### src/rtl/mem_arb_pkg.sv
// Shared types and constants for the unified memory-port sequencer.
// Imported by mem_port_sequencer.
package mem_arb_pkg;

  typedef enum logic [1:0] {
    IDLE   = 2'd0,
    ACCESS = 2'd1,
    RESP   = 2'd2
  } state_t;

  typedef enum logic {
    OWN_IF = 1'b0,
    OWN_LS = 1'b1
  } owner_t;

  localparam logic [3:0]  BE_WORD       = 4'hF;
  localparam logic [31:0] TIMEOUT_RDATA = 32'h0000_0000;

endpackage

### src/rtl/mem_port_sequencer.sv
// Arbitrates IF and LS requesters onto the single memory port of the multicycle core.
// Optional access timeout: define MEM_SEQ_TIMEOUT_EN.
module mem_port_sequencer
  import mem_arb_pkg::*;
#(
  parameter int unsigned TIMEOUT_CYCLES = 16,
  parameter logic [31:0] RESET_PC_WORD  = 32'h0000_0000
) (
  input  logic        clk,
  input  logic        reset_n,
  input  logic        if_req,
  input  logic [31:0] if_addr,
  output logic        if_gnt,
  output logic        if_rvalid,
  output logic [31:0] if_rdata,
  input  logic        ls_req,
  input  logic [31:0] ls_addr,
  input  logic        ls_we,
  input  logic [3:0]  ls_be,
  input  logic [31:0] ls_wdata,
  output logic        ls_gnt,
  output logic        ls_rvalid,
  output logic [31:0] ls_rdata,
  output logic        mem_req,
  output logic [31:0] mem_addr,
  output logic        mem_we,
  output logic [3:0]  mem_be,
  output logic [31:0] mem_wdata,
  input  logic [31:0] mem_rdata,
  input  logic        mem_ready,
  output logic        err
);

  if (TIMEOUT_CYCLES < 1) begin : g_cfg_check
    $error("mem_port_sequencer: TIMEOUT_CYCLES must be at least 1");
  end

  state_t      state_q, state_d;
  owner_t      owner_q, last_owner_q;
  logic [31:0] addr_q, wdata_q, rdata_q;
  logic [3:0]  be_q;
  logic        we_q;
  logic        grant_ls, grant_if;
  logic        timeout;

  // LS wins a tie unless it owned the previous access, so neither side starves.
  assign grant_ls = ls_req && (!if_req || (last_owner_q == OWN_IF));
  assign grant_if = if_req && !grant_ls;

  assign mem_addr  = addr_q;
  assign mem_we    = we_q;
  assign mem_be    = be_q;
  assign mem_wdata = wdata_q;
  assign if_rdata  = rdata_q;
  assign ls_rdata  = rdata_q;

  // NOTE: sequential state uses non-blocking (<=) so every register samples pre-edge values.
  always_ff @(posedge clk or negedge reset_n) begin
    if (!reset_n) state_q <= IDLE;
    else          state_q <= state_d;
  end

  // NOTE: every combinational output gets a default first, so no path can infer a latch.
  always_comb begin
    state_d   = state_q;
    if_gnt    = 1'b0;
    ls_gnt    = 1'b0;
    if_rvalid = 1'b0;
    ls_rvalid = 1'b0;
    mem_req   = 1'b0;
    case (state_q)
      IDLE: begin
        if_gnt = grant_if;
        ls_gnt = grant_ls;
        if (grant_if || grant_ls) state_d = ACCESS;
      end
      ACCESS: begin
        mem_req = 1'b1;
        if (mem_ready || timeout) state_d = RESP;
      end
      RESP: begin
        if_rvalid = (owner_q == OWN_IF);
        ls_rvalid = (owner_q == OWN_LS);
        state_d   = IDLE;
      end
      default: state_d = IDLE;
    endcase
  end

  // Request capture on grant; read-data capture on completion or abort.
  always_ff @(posedge clk or negedge reset_n) begin
    if (!reset_n) begin
      owner_q      <= OWN_IF;
      last_owner_q <= OWN_IF;
      addr_q       <= '0;
      we_q         <= 1'b0;
      be_q         <= '0;
      wdata_q      <= '0;
      rdata_q      <= RESET_PC_WORD;
    end else begin
      if (state_q == IDLE && (grant_if || grant_ls)) begin
        owner_q      <= grant_ls ? OWN_LS : OWN_IF;
        last_owner_q <= grant_ls ? OWN_LS : OWN_IF;
        if (grant_ls) begin
          addr_q  <= ls_addr;
          we_q    <= ls_we;
          be_q    <= ls_be;
          wdata_q <= ls_wdata;
        end else begin
          addr_q  <= if_addr;
          we_q    <= 1'b0;
          be_q    <= BE_WORD;
          wdata_q <= '0;
        end
      end
      if (state_q == ACCESS) begin
        if (mem_ready) begin
          if (!we_q) rdata_q <= mem_rdata;
        end else if (timeout) begin
          rdata_q <= TIMEOUT_RDATA;
        end
      end
    end
  end

`ifdef MEM_SEQ_TIMEOUT_EN
  localparam int unsigned CNT_W = $clog2(TIMEOUT_CYCLES + 1);

  logic [CNT_W-1:0] cnt_q;
  logic [CNT_W-1:0] cnt_inc;
  logic             err_q;

  assign cnt_inc = cnt_q + CNT_W'(1);
  // The cycle that would bring the ready-less count to the limit aborts; mem_ready in it wins.
  assign timeout = (state_q == ACCESS) && !mem_ready && (cnt_inc == CNT_W'(TIMEOUT_CYCLES));
  assign err     = (state_q == RESP) && err_q;

  always_ff @(posedge clk or negedge reset_n) begin
    if (!reset_n) begin
      cnt_q <= '0;
      err_q <= 1'b0;
    end else if (state_q == IDLE) begin
      cnt_q <= '0;
    end else if (state_q == ACCESS) begin
      if (!mem_ready) cnt_q <= cnt_inc;
      if (mem_ready || timeout) err_q <= timeout;
    end
  end
`else
  assign timeout = 1'b0;
  assign err     = 1'b0;
`endif

endmodule

### config.mk
export PLATFORM = asap7
export DESIGN_NAME = mem_port_sequencer
export DESIGN_NICKNAME = d
export VERILOG_FILES = /design/src/rtl/mem_arb_pkg.sv /design/src/rtl/mem_port_sequencer.sv
export SDC_FILE = /design/constraint.sdc
export NUM_CORES = 1
export LEC_CHECK = 0
export BUFFER_PORTS_ARGS = -buffer_cell BUFx2_ASAP7_75t_R
export CAP_MARGIN = 15
export CORE_MARGIN = 2.5
export CORE_UTILIZATION = 48
export CORNER = BC
export DETAILED_ROUTE_END_ITERATION = 6
export GPL_ROUTABILITY_DRIVEN = 0
export PLACE_DENSITY = 0.91
export SLEW_MARGIN = 25
export SYNTH_ARGS = -nofsm -noshare
export SYNTH_HDL_FRONTEND = slang
export SYNTH_SLANG_ARGS = --single-unit
### constraint.sdc
# times in ps, capacitances in fF
create_clock -name clk -period 180 [get_ports clk]
set_input_delay 45 -clock clk [delete_from_list [all_inputs] [get_ports clk]]
set_output_delay 45 -clock clk [all_outputs]
set_load 1 [all_outputs]
==> results of run 1 <==
-- kinds of logic after synthesis --
logic type / share of synthesized area [%]
flip-flops: 53.7
AND/OR/NAND/NOR: 9.00
AO/OA/AOI/OAI: 21.9
other: 0.119
buffers and inverters: 15.3
-- worst min-delay path: cells and delay by family --
kind	cells	cell delay, ps
buffers and inverters	2	16
AO/OA/AOI/OAI	1	6
-- repair_timing --
action                     CTS  global route
gates resized for setup      8             0
setup endpoints to repair    5             5
setup buffers                3             1
pin swaps                    2             0
-- power breakdown --
group	leakage [nW]	switching, mW	total [mW]	internal (mW)
registers	12.0	0.283	1.80	1.51
clock network	1.36	0.286	0.495	0.209
logic	30.4	1.22	2.42	1.19
total	43.7	1.79	4.71	2.92
-- cell usage after synthesis --
master	instances
OAI21x1	2
AND3x1	4
DFFASRHQNx1	104
INVx2	1
BUFx3	8
BUFx12f	7
OR3x1	1
TIEHIx1	1
NAND2x1	33
AND2x4	2
INVx1	108
BUFx2	44
AO32x1	33
AND2x2	1
AND4x1	1
AOI22x1	36
TIELOx1	1
AO21x1	33
OA21x2	1
NOR2x1	32
BUFx6f	5
AOI21x1	32
-- sequential cells by signal, summed over array words and instances, names as in the netlist --
register,cells
mem_be,4
mem_addr,32
mem_wdata,32
last_owner_q,1
if_rdata,32
state_q,2
mem_we,1
-- routing by layer --
layer / track usage [%] / routed length (µm)
M2: 16.2 / 668
M4: 7.61 / 460
M3: 13.7 / 831
M5: 5.50 / 223
M7: 0 / 0
M6: 0 / 0
-- path summary, 6_finish.rpt --
check                        startpoint            to  slack (ps)  depth (start not counted)
max                        last_owner_q        if_gnt         -22                          4
min                            ls_be[0]     mem_be[0]           4                          3
max reg2reg                  state_q[0]   if_rdata[3]          10                          5
min reg2reg                 mem_addr[7]   mem_addr[7]          38                          1
max in group asynchronous       reset_n  mem_addr[20]         110                          2
min in group asynchronous       reset_n  mem_wdata[4]           8                          1
-- metrics by stage --
step / area [µm²] / hold WS [ps]
5_1_grt: 100 / 1.09
6_report: 100 / 4.43
3_5_place_dp: 97.7 / 38.3
3_3_place_gp: 97.7 / 38.3
2_1_floorplan: 77.9 / 28.1
4_1_cts: 99.9 / 2.84
-- final cells by class --
type / instances / area, µm²
inverters: 109 / 4.81
multi-input cells: 211 / 22.7
clock buffers: 13 / 1.47
repair buffers: 307 / 24.1
tie cells: 105 / 4.59
fillers: 802 / 49.6
flip-flops and latches: 104 / 39.4
well taps: 90 / 2.62
clock inverters: 3 / 0.277
==> impl_metrics.csv, run 1 <==
group,metric,value,unit
status,status,"complete, but fails checks",
status,violations,"negative setup slack",
job,max_cap_viol_count,0,
synth,ys.warnings.count,1,
timing,period_share,112,%
clock_network,numCtsBuffers,9,
synth,syn-instance-count,490,
synth,netlist_area,73.4,µm²
worst_setup_path,crit_chain,"BUFx3 -> OAI21x1 -> AND3x1 -> BUFx3",
clock_network,h-tree-depth,3,
route,ant_nets,0,
final_layout,mostFrequentLayoutCell,"BUFx2",
worst_setup_path,slowest_stage,"DFFASRHQNx1",
synth,synth_cell_types,22,
worst_setup_path,worstPathArrival,157,ps
floorplan,die_w,17.4,µm
timing,fmax,4940,MHz
worst_hold_path,hp-class,"in2reg",
worst_setup_path,required,135,ps
timing,max_slew_margin,70.7,%
floorplan,pin_count,277,
synth,syn_area_per_cell,0.150,µm²
route,first_pass_iters,3,
floorplan,num_rows,45,
timing,setup_viol,5,
placement,dp_hpwl,1.86,mm
worst_setup_path,cp_num_buf_inv,2,
timing,finClkSkew,2.99,ps
final_layout,antennaDiodeCount,0,
grt,grt_pass1_wl,3.20,mm
clock_network,insertion_delay,49,ps
floorplan,start_util,49.1,%
worst_setup_path,cp-end-kind,"primary output",
worst_setup_path,critPathKind,"reg2out",
final_layout,fin_cells,942,
grt,grt_pass1_vias,5590,
route,drt-initial-drc-count,169,
clock_network,cts_sinks,104,
placement,dpl.cell_count,922,
worst_setup_path,startpoint_type,"flop",
route,vias,5824,
clock_network,cts_tree,"built",
grt,grt_max_degree,43,
worst_setup_path,cp_common_cell,"BUFx3",
clock_network,postCtsHoldBufs,0,
power_and_ir_drop,total_power,4.71,mW
final_layout,postLayoutCoreUtil,66.8,%
placement,port_buffers,275,
route,wirelength,2.18,mm
floorplan,fp.dieArea,302,µm²
final_layout,final_cell_mix,"BUFx2 (272), INVx1 (106), DFFASRHQNx1 (104), TIEHIx1 (104), AOI22x1 (36)",
timing,tns,-98.3,ps
route,routedWlPerCell,2.32,µm
final_layout,drive_above_1_share,38.8,%
floorplan,coreArea,150,µm²
timing,hold_viol,0,
clock_network,clock-root-buffer,"BUFx4",
timing,period_needed,202,ps
clock_network,cts_buffer_depth,2,
route,drc,0,
synth,post-synth-top-area-cell,"DFFASRHQNx1",
placement,pre_cts_ws,9.47,ps
floorplan,die_h,17.4,µm
timing,fin_ws,-22.4,ps
timing,tightest_slew,93.8,ps
synth,ys_seq_area_share,53.7,%
worst_setup_path,critical-path-top-delay-family,"flip-flops",
power_and_ir_drop,irDropWorstVdd,12.4,mV
grt,overflow,0,
worst_setup_path,cpPeakStageDelay,46,ps
route,viasPerCell,6.18,
final_layout,area_growth,36.1,%
clock_network,clkTransAtPathRegs,22,ps
worst_setup_path,cp_max_fo,3,
timing,grt_setup_unrepaired,"yes",
timing,finalMaxSlewViolations,0,
synth,synth-seq-cells,104,
synth,yosysTopAreaCellShare,53.7,%
final_layout,nets,985,
power_and_ir_drop,p_leak,43.7,nW
synth,synth.area.top_cells,"DFFASRHQNx1 (54%), AOI22x1 (7.1%), INVx1 (6.4%)",
power_and_ir_drop,power.density,47100,nW/µm²
grt,grt_util_all_layers,8.55,%
Power figures use the tool's default switching activity.
==> run 2, diff against run 1 <==
--- a/config.mk
+++ b/config.mk
@@ -7,12 +7,14 @@
 export LEC_CHECK = 0
 export BUFFER_PORTS_ARGS = -buffer_cell BUFx2_ASAP7_75t_R
 export CAP_MARGIN = 15
+export CELL_PAD_IN_SITES_DETAIL_PLACEMENT = 0
+export CELL_PAD_IN_SITES_GLOBAL_PLACEMENT = 1
 export CORE_MARGIN = 2.5
-export CORE_UTILIZATION = 48
+export CORE_UTILIZATION = 37
 export CORNER = BC
 export DETAILED_ROUTE_END_ITERATION = 6
 export GPL_ROUTABILITY_DRIVEN = 0
-export PLACE_DENSITY = 0.91
+export PLACE_DENSITY = 0.92
 export SLEW_MARGIN = 25
 export SYNTH_ARGS = -nofsm -noshare
 export SYNTH_HDL_FRONTEND = slang
==> run 2 against run 1 <==
  * The flow still finishes with violations (negative setup slack)
  * Cell count grew 3.7%
  * Worst hold slack lost 0.55 ps
  * Critical path depth shrank 1
  * Via count grew 1.4%
  * Global-route usage shrank 1.3 points
  * Non-clock buffer count grew 22
  * Core utilization shrank 13 points
  * Cell area grew 4.3%
  * Sequential power is essentially flat
  * Clock power is essentially flat
  * Flip-flop and latch count is the same
  * Critical path type unchanged
  * Critical endpoint is now ls_gnt
==> impl_metrics.csv, run 2 (same netlist as run 1, synthesis figures left out) <==
group,metric,value,unit
floorplan,start_util,38.0,%
final_layout,antennaDiodeCount,0,
timing,period_share,110,%
worst_hold_path,min_to,"mem_be[0]",
timing,setup_viol,35,
worst_setup_path,cp_max_fo,4,
timing,hold_viol,0,
status,status,"complete, but fails checks",
worst_setup_path,slowest_stage,"DFFASRHQNx1",
final_layout,drive_above_1_share,41.3,%
clock_network,numCtsBuffers,9,
worst_hold_path,hold_path_depth,3,
worst_setup_path,cpPeakStageDelay,53,ps
timing,grt_setup_unrepaired,"yes",
job,max_cap_viol_count,0,
final_layout,nets,1008,
timing,fin_ws,-18.9,ps
route,routedWlPerCell,2.38,µm
route,drc,0,
placement,pre_cts_ws,8.79,ps
clock_network,cts_buffer_depth,2,
worst_setup_path,worstPathArrival,154,ps
clock_network,insertion_delay,49,ps
worst_setup_path,critPathKind,"reg2out",
grt,grt_pass1_vias,5524,
route,viasPerCell,6.04,
worst_setup_path,cp-end-kind,"primary output",
floorplan,coreArea,193,µm²
worst_hold_path,hold_path_startpoint,"ls_be[0]",
worst_setup_path,r2r-start,"state_q[0]",
floorplan,die_h,19.1,µm
grt,grt_max_degree,58,
timing,period_needed,199,ps
power_and_ir_drop,total_power,4.97,mW
clock_network,cts_tree,"built",
floorplan,num_rows,51,
floorplan,die_w,19.1,µm
grt,grt_util_all_layers,7.24,%
worst_setup_path,r2r_setup_slack,-8,ps
timing,fmax,5030,MHz
final_layout,area_growth,42.0,%
status,violations,"negative setup slack",
worst_setup_path,cp_num_buf_inv,1,
clock_network,cts_sinks,104,
placement,dp_hpwl,1.85,mm
power_and_ir_drop,power.density,47600,nW/µm²
worst_hold_path,hp-class,"in2reg",
worst_setup_path,startpoint_type,"flop",
worst_setup_path,critical-path-top-delay-family,"flip-flops",
placement,port_buffers,275,
clock_network,clock-root-buffer,"BUFx4",
route,drt-initial-drc-count,120,
grt,overflow,0,
route,vias,5904,
power_and_ir_drop,p_leak,47.8,nW
clock_network,clkTransAtPathRegs,22,ps
timing,tightest_slew,142,ps
grt,grt_pass1_wl,3.27,mm
route,first_pass_iters,3,
final_layout,final_cell_mix,"BUFx2 (259), INVx1 (108), DFFASRHQNx1 (104), TIEHIx1 (104), BUFx3 (39)",
final_layout,mostFrequentLayoutCell,"BUFx2",
worst_setup_path,crit_chain,"OA21x2 -> AND2x4 -> BUFx6f",
floorplan,pin_count,277,
floorplan,fp.dieArea,364,µm²
timing,finalMaxSlewViolations,0,
route,ant_nets,0,
worst_setup_path,required,135,ps
power_and_ir_drop,irDropWorstVdd,9.74,mV
worst_setup_path,reg2reg_depth,8,
worst_setup_path,r2r_end,"if_rdata[9]",
route,wirelength,2.32,mm
clock_network,h-tree-depth,3,
timing,max_slew_margin,55.5,%
timing,finClkSkew,3.24,ps
## run 2: worst register-to-register path: cells and delay by family, from the launching register on
kind	cells	stage delay, ps
simple gates	2	44
flops	1	51
buf+inv	5	73
compound gates	1	18
## run 2: power breakdown
group          switching (mW)  leakage [nW]  internal, mW  total, mW
Combinational            1.28          34.4          1.38       2.66
Clock                   0.304          1.33         0.190      0.494
Sequential              0.297          12.0          1.51       1.81
Total                    1.88          47.8          3.09       4.97
## run 2: worst max-delay path by stage
| stage | start | end | cells after the start |
|---|---|---|---|
| after global placement | if_req | ls_gnt | 5 |
| after CTS | last_owner_q | ls_gnt | 3 |
| final | last_owner_q | ls_gnt | 3 |
| after detailed placement | state_q[1] | mem_addr[8] | 5 |
| after global routing | state_q[0] | mem_req | 4 |
| after floorplan | last_owner_q | if_gnt | 3 |
## run 2: through the flow
stage	area [µm²]	utilization [%]	setup TNS, ps	cells	hold slack [ps]
2_1_floorplan	77.9	-	0	593	28.1
3_3_place_gp	97.6	50.5	0	930	38.3
3_5_place_dp	97.6	50.5	0	930	38.3
4_1_cts	100	51.8	-362	954	2.16
5_1_grt	104	53.9	-434	977	-0.0936
6_report	104	53.9	-255	977	3.89
## run 2: timing repair
item	4_1_cts	5_1_grt
endpoints found under the hold margin	0	4
pin swaps	9	12
setup endpoints to repair	5	59
gates resized for setup	6	49
gates cloned	0	9
setup buffers	8	13
hold buffers	0	2
## run 2: final cells by class
class,count,area (µm²)
sequential,104,39.4
clock buffer,11,1.27
multi-input combinational,212,23.3
tap,102,2.97
clock inverter,5,0.452
inverter,109,4.78
timing repair buffer,329,27.5
fill,1034,89.0
tie,105,4.59
## run 2: per-layer routing
layer / GRT usage, % / vias up / wire length, µm
M7: 0 / - / 0
M6: 0 / 0 / 0
M3: 11.9 / 515 / 920
M2: 13.5 / 3035 / 718
M4: 6.08 / 152 / 442
M1: - / 2202 / -
M5: 4.86 / 0 / 243
==> run 3, diff against run 2 <==
==> constraint.sdc (replaced) <==
# times in ps, capacitances in fF
create_clock -name clk -period 180 [get_ports clk]
set_input_delay 36 -clock clk [delete_from_list [all_inputs] [get_ports clk]]
set_output_delay 36 -clock clk [all_outputs]
set_load 1 [all_outputs]
==> run 3 against run 2 <==
  * The flow still finishes with violations (negative setup slack)
  * Sequential power hardly changed
  * Sequential share of layout area is 2.9 points lower
  * Via count is 12% higher
  * Cell area is 8.4% higher
  * Clock skew is 2.3 ps higher
==> impl_metrics.csv, run 3 (same netlist as run 1, synthesis figures left out) <==
group,metric,value,unit
status,status,"complete, but fails checks",
status,violations,"negative setup slack",
floorplan,die_w,19.1,µm
power_and_ir_drop,combinationalPowerShare,53.3,%
route,drc,0,
worst_setup_path,critPathKind,"reg2out",
final_layout,area_growth,54.0,%
clock_network,cts_sinks,104,
route,wl_m3,1.04,mm
timing,max_slew_margin,65.3,%
route,viasPerCell,6.01,
floorplan,coreArea,193,µm²
route,first_pass_iters,4,
route,wl_m4,443,µm
grt,grt_pass1_wl,3.55,mm
final_layout,nets,1127,
route,wl_m2,760,µm
timing,period_share,109,%
worst_hold_path,hp-class,"in2reg",
clock_network,clock-root-buffer,"BUFx4",
grt,grt_pass1_vias,6028,
power_and_ir_drop,pwr-share-seq,36.2,%
job,max_cap_viol_count,0,
timing,finClkSkew,5.52,ps
worst_setup_path,startpoint_type,"flop",
route,routedWlPerCell,2.25,µm
worst_setup_path,cpPeakStageDelay,52,ps
timing,hold_ws,3.91,ps
grt,overflow,0,
power_and_ir_drop,p_leak,52.1,nW
route,drt-initial-drc-count,175,
grt,grt_util_all_layers,7.68,%
timing,period_needed,197,ps
floorplan,fp.dieArea,364,µm²
clock_network,cts_tree,"built",
final_layout,stdcell_area,113,µm²
floorplan,pin_count,277,
floorplan,num_rows,51,
placement,dpl.cell_count,928,
worst_setup_path,crit_chain,"BUFx3 -> INVx2 -> AND3x1 -> BUFx3",
power_and_ir_drop,power.density,44100,nW/µm²
clock_network,cts_buffer_depth,2,
power_and_ir_drop,total_power,4.99,mW
grt,grt_max_degree,38,
power_and_ir_drop,irDropWorstVdd,10.9,mV
final_layout,mostFrequentLayoutCell,"BUFx2",
timing,finalMaxSlewViolations,0,
power_and_ir_drop,p_int,3.06,mW
timing,tightest_slew,111,ps
worst_setup_path,cp_common_cell,"BUFx3",
worst_setup_path,cp_max_fo,3,
worst_setup_path,worstPathArrival,161,ps
timing,fmax,5080,MHz
clock_network,h-tree-depth,3,
route,ant_nets,0,
power_and_ir_drop,switching_power,1.93,mW
timing,tns,-231,ps
route,vias,6589,
power_and_ir_drop,swShare,38.7,%
floorplan,die_h,19.1,µm
placement,port_buffers,275,
worst_setup_path,required,144,ps
final_layout,fin_cells,1096,
route,wirelength,2.47,mm
timing,grt_setup_unrepaired,"yes",
final_layout,drive_above_1_share,48.3,%
placement,dpl-instance-area,97.2,µm²
final_layout,antennaDiodeCount,0,
timing,setup_viol,30,
clock_network,numCtsBuffers,9,
worst_setup_path,cp-end-kind,"primary output",
clock_network,insertion_delay,52,ps
timing,hold_viol,0,
worst_setup_path,slowest_stage,"DFFASRHQNx1",
clock_network,clkTransAtPathRegs,27,ps
timing,fin_ws,-17.0,ps
power_and_ir_drop,pwr-share-clk,10.5,%
placement,dp_hpwl,1.88,mm
final_layout,final_cell_mix,"BUFx2 (405), INVx1 (106), DFFASRHQNx1 (104), TIEHIx1 (104), AOI22x1 (36)",
floorplan,start_util,38.0,%
==> run 3: cell count changes in the layout (fill, tap and decap cells not counted), moves of 2 or more <==
cell and delta:
INVx1 -2, INVx2 +2, BUFx12f +4, CKINVDCx6p67 +2, BUFx3 -14, NOR2x2 -2
BUFx6f -17, NOR2x1 +2, INVx4 -2, BUFx2 +146, BUFx8 -2
==> run 3: power by group through the flow <==
stage	Combinational, mW	Sequential (mW)	Clock (mW)
final	2.66	1.81	0.523
after global routing	2.82	1.83	0.555
after CTS	2.61	1.79	0.533
after detailed placement	2.36	1.83	0
after global placement	2.34	1.82	0
after floorplan	1.68	1.80	0
==> run 3: final cells by class <==
type / instances / area [µm²]
fillers: 908 / 80.3
flip-flops and latches: 104 / 39.4
repair buffers: 449 / 35.7
multi-input cells: 211 / 23.1
inverters: 109 / 4.81
tie cells: 105 / 4.59
well taps: 102 / 2.97
clock inverters: 6 / 1.33
clock buffers: 10 / 1.15
==> run 3: path summary, 6_finish.rpt <==
path                       slack, ps  cells after the start       endpoint    startpoint
max                              -17                      4      ls_rvalid  last_owner_q
min                                4                      4      mem_be[3]      ls_be[3]
max reg2reg                      -13                      7   if_rdata[12]    state_q[0]
min reg2reg                       39                      1   mem_addr[15]  mem_addr[15]
max in group asynchronous        101                      3  mem_wdata[24]       reset_n
min in group asynchronous          7                      2   mem_addr[25]       reset_n
==> run 3: stage by stage <==
| stage | worst slack (ps) | utilization [%] |
|---|---|---|
| after floorplan | 17.7 | - |
| after global placement | 8.84 | 50.3 |
| after detailed placement | 4.14 | 50.3 |
| after CTS | -17.4 | 57.1 |
| after global routing | -23.1 | 58.5 |
| final | -17.0 | 58.5 |
==> run 3: per-layer routing <==
| layer | GRT usage [%] | part of all wire, % | up-vias |
|---|---|---|---|
| M1 | - | - | 2437 |
| M2 | 14.9 | 31 | 3437 |
| M5 | 4.17 | 9.0 | 4 |
| M7 | 0 | 0 | - |
| M4 | 6.08 | 18 | 146 |
| M3 | 13.2 | 42 | 565 |
| M6 | 0 | 0 | 0 |
==> run 3: worst max-delay path, delay by kind of cell, from the launching register on <==
family | cells | cell delay (ps)
DFF | 1 | 52
and+or+nand+nor | 1 | 18
buffers and inverters | 3 | 39
==> run 3: repair_timing <==
| action | 4_1_cts | 5_1_grt |
|---|---|---|
| gates resized for setup | 9 | 27 |
| hold endpoints to repair | 108 | 16 |
| hold buffers | 135 | 16 |
| setup endpoints to repair | 5 | 45 |
| gates cloned | 0 | 6 |
| pin swaps | 3 | 32 |
| setup buffers | 8 | 3 |
